`src/rtl/serial_add_defs.sv`:
```
// Shared types and defaults for the bit-serial adder sequencer.
package serial_add_defs;

  localparam int N_DEF = 4;

  typedef enum logic [1:0] {
    IDLE  = 2'd0,
    LOAD  = 2'd1,
    SHIFT = 2'd2,
    DONE  = 2'd3
  } state_t;

  function automatic logic maj(
    input logic x,
    input logic y,
    input logic z
  );
    return (x & y) | (x & z) | (y & z);
  endfunction

endpackage

```
`src/rtl/serial_add_if.sv`:
```
// Request/result bundle between the switch logic and the serial adder.
interface serial_add_if
  import serial_add_defs::*;
#(
  parameter int N = N_DEF
);

  logic         start;
  logic [N-1:0] a;
  logic [N-1:0] b;
  logic         busy;
  logic         done;
  logic [N-1:0] sum;
  logic         cout;

  modport master (
    output start, a, b,
    input  busy, done, sum, cout
  );

  modport slave (
    input  start, a, b,
    output busy, done, sum, cout
  );

endinterface

```
`src/rtl/serial_carry_ff.sv`:
```
// Single carry bit for the serial adder slice.
module serial_carry_ff (
  input  logic clk,
  input  logic clr,
  input  logic ld,
  input  logic d,
  output logic q
);

  always_ff @(posedge clk or posedge clr) begin
    if (clr)     q <= 1'b0;
    else if (ld) q <= d;
  end

endmodule

```
`src/rtl/serial_add_ctrl.sv`:
```
// Load/shift/carry sequencer for an N-bit LSB-first serial adder.
module serial_add_ctrl
  import serial_add_defs::*;
#(
  parameter int N = N_DEF
) (
  input  logic         clk,
  input  logic         clr,
  serial_add_if.slave  bus
);

  localparam int CW = $clog2(N);

  state_t         state;
  state_t         nxt;
  logic [CW-1:0]  cnt;
  logic [N-1:0]   a_sr;
  logic [N-1:0]   b_sr;
  logic [N-1:0]   sum_q;
  logic           busy_q;
  logic           done_q;
  logic           c;
  logic           c_ld;
  logic           c_d;
  logic           s;
  logic           last;

  always_comb begin
    nxt  = state;
    c_ld = 1'b0;
    c_d  = 1'b0;
    s    = a_sr[0] ^ b_sr[0] ^ c;
    last = (cnt == CW'(N - 1));
    unique case (state)
      IDLE: begin
        if (bus.start) nxt = LOAD;
      end
      LOAD: begin
        nxt  = SHIFT;
        c_ld = 1'b1;
      end
      SHIFT: begin
        c_ld = 1'b1;
        c_d  = maj(a_sr[0], b_sr[0], c);
        if (last) nxt = DONE;
      end
      DONE: begin
        nxt = IDLE;
      end
    endcase
  end

  always_ff @(posedge clk or posedge clr) begin
    if (clr) begin
      state  <= IDLE;
      cnt    <= '0;
      a_sr   <= '0;
      b_sr   <= '0;
      sum_q  <= '0;
      busy_q <= 1'b0;
      done_q <= 1'b0;
    end else begin
      state  <= nxt;
      busy_q <= (nxt == LOAD) || (nxt == SHIFT);
      done_q <= (nxt == DONE);
      unique case (state)
        LOAD: begin
          a_sr  <= bus.a;
          b_sr  <= bus.b;
          sum_q <= '0;
          cnt   <= '0;
        end
        SHIFT: begin
          a_sr  <= a_sr >> 1;
          b_sr  <= b_sr >> 1;
          sum_q <= {s, sum_q[N-1:1]};
          // hold at N-1 so the counter never runs past the last bit
          if (!last) cnt <= cnt + CW'(1);
        end
        default: ;
      endcase
    end
  end

  serial_carry_ff u_carry (
    .clk (clk),
    .clr (clr),
    .ld  (c_ld),
    .d   (c_d),
    .q   (c)
  );

  assign bus.busy = busy_q;
  assign bus.done = done_q;
  assign bus.sum  = sum_q;
  assign bus.cout = c;

endmodule

```
`src/flat_wrapper.sv`:
```
// flat-port wrapper written by rule: the top's interface ports become plain ports
module serial_add_ctrl_flat import serial_add_defs::*;
#(
  parameter int N = N_DEF
)
  (clk, clr, bus_start, bus_a, bus_b, bus_busy, bus_done, bus_sum, bus_cout);
  serial_add_if #(.N(N)) bus_i ();
  input  logic clk;
  input  logic clr;
  input wire logic [$bits(bus_i.start)-1:0] bus_start;
  input wire logic [$bits(bus_i.a)-1:0] bus_a;
  input wire logic [$bits(bus_i.b)-1:0] bus_b;
  output wire logic [$bits(bus_i.busy)-1:0] bus_busy;
  output wire logic [$bits(bus_i.done)-1:0] bus_done;
  output wire logic [$bits(bus_i.sum)-1:0] bus_sum;
  output wire logic [$bits(bus_i.cout)-1:0] bus_cout;
  assign bus_i.start = bus_start;
  assign bus_i.a = bus_a;
  assign bus_i.b = bus_b;
  assign bus_busy = bus_i.busy;
  assign bus_done = bus_i.done;
  assign bus_sum = bus_i.sum;
  assign bus_cout = bus_i.cout;
  serial_add_ctrl #(.N(N)) u_core (.clk(clk), .clr(clr), .bus(bus_i));
endmodule
```
`config.mk`:
```
export PLATFORM = ihp-sg13g2
export DESIGN_NAME = serial_add_ctrl_flat
export DESIGN_NICKNAME = d
export VERILOG_FILES = /design/src/rtl/serial_add_defs.sv /design/src/rtl/serial_add_if.sv /design/src/rtl/serial_carry_ff.sv /design/src/rtl/serial_add_ctrl.sv /design/src/flat_wrapper.sv
export SDC_FILE = /design/constraint.sdc
export NUM_CORES = 1
export LEC_CHECK = 0
export ABC_AREA = 0
export BUFFER_PORTS_ARGS = -buffer_cell sg13g2_buf_2
export CAP_MARGIN = 20
export CORE_MARGIN = 25
export CORE_UTILIZATION = 30
export CTS_CLUSTER_SIZE = 8
export DETAILED_ROUTE_END_ITERATION = 8
export HOLD_SLACK_MARGIN = 0.08
export PLACE_DENSITY = 0.55
export SLEW_MARGIN = 20
export SYNTH_ARGS = -nofsm -noshare
export SYNTH_HDL_FRONTEND = slang
export SYNTH_HIERARCHICAL = 1
export SYNTH_SLANG_ARGS = --single-unit
```
`constraint.sdc`:
```
create_clock -name clk -period 0.8 [get_ports clk]
set_input_delay 0 -clock clk [delete_from_list [all_inputs] [get_ports clk]]
set_output_delay 0 -clock clk [all_outputs]
set_load 0.02 [all_outputs]
```
==> flow_metrics.env <==
export IMPL_crit_chain="dlygate4sd3_1 -> buf_2 -> inv_1 -> buf_1"
export IMPL_well_tap_count=0
export IMPL_slowest_stage="dlygate4sd3_1"
export IMPL_finalCriticalPeriod_ns=0.7379
export IMPL_power_density_nw_per_um2=1857
export IMPL_grt_max_degree=9
export IMPL_syn_area_um2=1609
export IMPL_status="finished clean"
export IMPL_cp_max_fo=8
export IMPL_fin_area_um2=2047
export IMPL_fill_cells=302
export IMPL_finalHoldViolCount=0
export IMPL_arrival_ns=0.74
export IMPL_setup_viol=0
export IMPL_ys_seq_elements=19
export IMPL_first_global_vias=708
export IMPL_coreArea_um2=4932
export IMPL_vias=678
export IMPL_clkSinkCount=19
export IMPL_pre_cts_ws_ns=-0.05757
export IMPL_area_growth_synth_to_final_pct=27.17
export IMPL_post_route_period_util_pct=92.24
export IMPL_p_leak_nw=193.9
export IMPL_final_util_pct=41.50
export IMPL_path_clk_slew_ns=0.04
export IMPL_critPathKind="input port to async pin"
export IMPL_synth_distinct_cells=20
export IMPL_cts_tree="done"
export IMPL_grt_overflow_total=0
export IMPL_dieArea_um2=15190
export IMPL_chipWidth_um=123.2
export IMPL_final_cell_mix="buf_2 (24), dfrbpq_1 (17), o21ai_1 (13)"
export IMPL_via_per_inst=5.215
export IMPL_initial_core_util_pct=32.63
export IMPL_drv_fanout=0
export IMPL_crit_family="buffers and inverters"
export IMPL_cts_root_buffer_cell="buf_4"
export IMPL_path_buf_inv=4
export IMPL_layout_commonest_cell="buf_2"
export IMPL_nNetsFinal=142
export IMPL_antenna_found_initial=0
export IMPL_drv_slew=0
export IMPL_min_path_type="input port to register"
export IMPL_cp_start_kind="input port"
export IMPL_hpwl_um=2126
export IMPL_numCtsBuffers=5
export IMPL_instances_no_fill=130
export IMPL_drive_gt1_share_pct=26.92
export IMPL_syn_area_per_cell_um2=18.08
export IMPL_dr_pass1_iters=3
export IMPL_maxCapViolCount=0
export IMPL_die_h_um=123.2
export IMPL_synthCells=89
export IMPL_vdd_drop_max_mv=6.776
export IMPL_grt_pass1_wl_um=4572
export IMPL_insertion_delay_ns=0.18
export IMPL_end_kind="async pin"
export IMPL_portBuffers=17
export IMPL_routedWlPerCell_um=21.42
export IMPL_place_congestion=0.4995
export IMPL_yosysSeqAreaShare_pct=57.84
export IMPL_max_stage_delay_ns=0.36
export IMPL_fin_ws_ns=0.06208
export IMPL_place_area_um2=1776
export IMPL_ant_nets=0
export IMPL_drt_initial_drc_count=27
export IMPL_rsz0062_at_grt="false"
export IMPL_ios=18
export IMPL_synth_fp_nets=100
export IMPL_fmax_mhz=1355
export IMPL_clk_path_buf_depth=2
export IMPL_grtUsageTotal_pct=2.735
export IMPL_wirelength_um=2784
export IMPL_tightest_slew_ns=0.2206
export IMPL_drc=0
export IMPL_rows=18
export IMPL_fin_skew_ns=0.002910
export IMPL_diodes=0
export IMPL_relSlewSlack_pct=91.20
export IMPL_cts_max_level=2
export IMPL_place_inst=112
export IMPL_cp_required_ns=0.80
export IMPL_yosys_warnings=5
cell usage after synthesis:
cell type	instances	share of area [%]
dfrbpq_1	19	58
o21ai_1	13	7.3
inv_1	10	3.4
a22oi_1	7	4.7
a21oi_1	5	2.8
nand2_1	5	2.3
nand2b_1	5	2.8
nor2_1	5	2.3
mux2_1	4	4.5
nor2b_1	3	1.7
buf_8	2	2.9
nand3_1	2	1.1
xnor2_1	2	1.8
and3_1	1	0.79
buf_1	1	0.45
buf_2	1	0.56
inv_2	1	0.45
nor2b_2	1	0.79
nor3_1	1	0.56
xor2_1	1	0.90
worst reg2reg max path, delay by kind of cell (launching register included):
family / cells / stage delay [ns]
buffers and inverters: 2 / 0.21
AND/OR/NAND/NOR: 3 / 0.18
flip-flops: 1 / 0.21
stage by stage:
stage	TNS, ns	power (mW)	hold slack (ns)
3_3_place_gp	-0.01639	3.250	0.1985
6_report	0	3.800	0.08523
4_1_cts	0	3.804	0.08352
2_1_floorplan	0	2.973	0.1124
5_1_grt	0	4.068	0.09130
3_5_place_dp	-0.1490	3.278	0.1968
power by group:
| part | internal (mW) | switching [mW] | total, mW |
|---|---|---|---|
| Clock | 0.233 | 0.198 | 0.431 |
| Sequential | 1.88 | 0.194 | 2.08 |
| Combinational | 0.642 | 0.652 | 1.29 |
final timing paths:
check	from	end	slack, ns	cells after the start
max in group clk	u_core/state[0]	u_core/cnt[0]	0.07	5
setup reg to reg	u_core/state[0]	u_core/cnt[0]	0.07	5
min in group asynchronous	clr	u_core/u_carry/q	0.39	3
hold reg to reg	u_core/bus.sum[3]	u_core/bus.sum[3]	0.30	2
hold / removal	bus_b[0]	u_core/b_sr[0]	0.09	4
setup / recovery	clr	u_core/bus.sum[1]	0.06	4
flip-flops by register name (all words and copies together) (netlist names):
signal            count
u_core/state          2
u_core/bus.busy       1
u_core/b_sr           4
u_core/a_sr           4
u_core/bus.done       1
u_core/cnt            2
u_core/u_carry/q      1
u_core/bus.sum        4
metal layers:
| layer | track usage (%) | vias to the layer above | wire length, um |
|---|---|---|---|
| Metal1 | - | 399 | - |
| Metal2 | 7.393 | 275 | 1612 |
| Metal3 | 3.946 | 4 | 1145 |
| Metal4 | 0 | 0 | 26 |
| Metal5 | 0 | - | 0 |
logic make-up after synthesis:
| logic type | count (synthesis) | share of synthesized area [%] |
|---|---|---|
| muxes | 4 | 4.510 |
| xor gates and xnor gates | 3 | 2.706 |
| and+or+nand+nor | 23 | 12.29 |
| AOI/OAI and AO/OA | 25 | 14.87 |
| DFF | 19 | 57.84 |
| buffers and inverters | 15 | 7.780 |
layout make-up:
cell class	instances	area, um^2	area share (%)
Sequential cell	19	934.4	45.66
Multi-Input combinational cell	55	557.0	27.22
Timing Repair Buffer	39	415.5	20.30
Clock buffer	5	72.58	3.546
Inverter	11	61.69	3.014
Clock inverter	1	5.443	0.2660
repair_timing:
| item | 4_1_cts | 5_1_grt |
|---|---|---|
| hold buffers | 9 | 0 |
| endpoints found under the hold margin | 12 | 0 |
| setup endpoints to repair | 5 | 15 |
| gates resized for setup | 2 | 7 |
| pin swaps | 0 | 1 |
| setup buffers | 3 | 0 |
(Power assumes the default switching activity.)
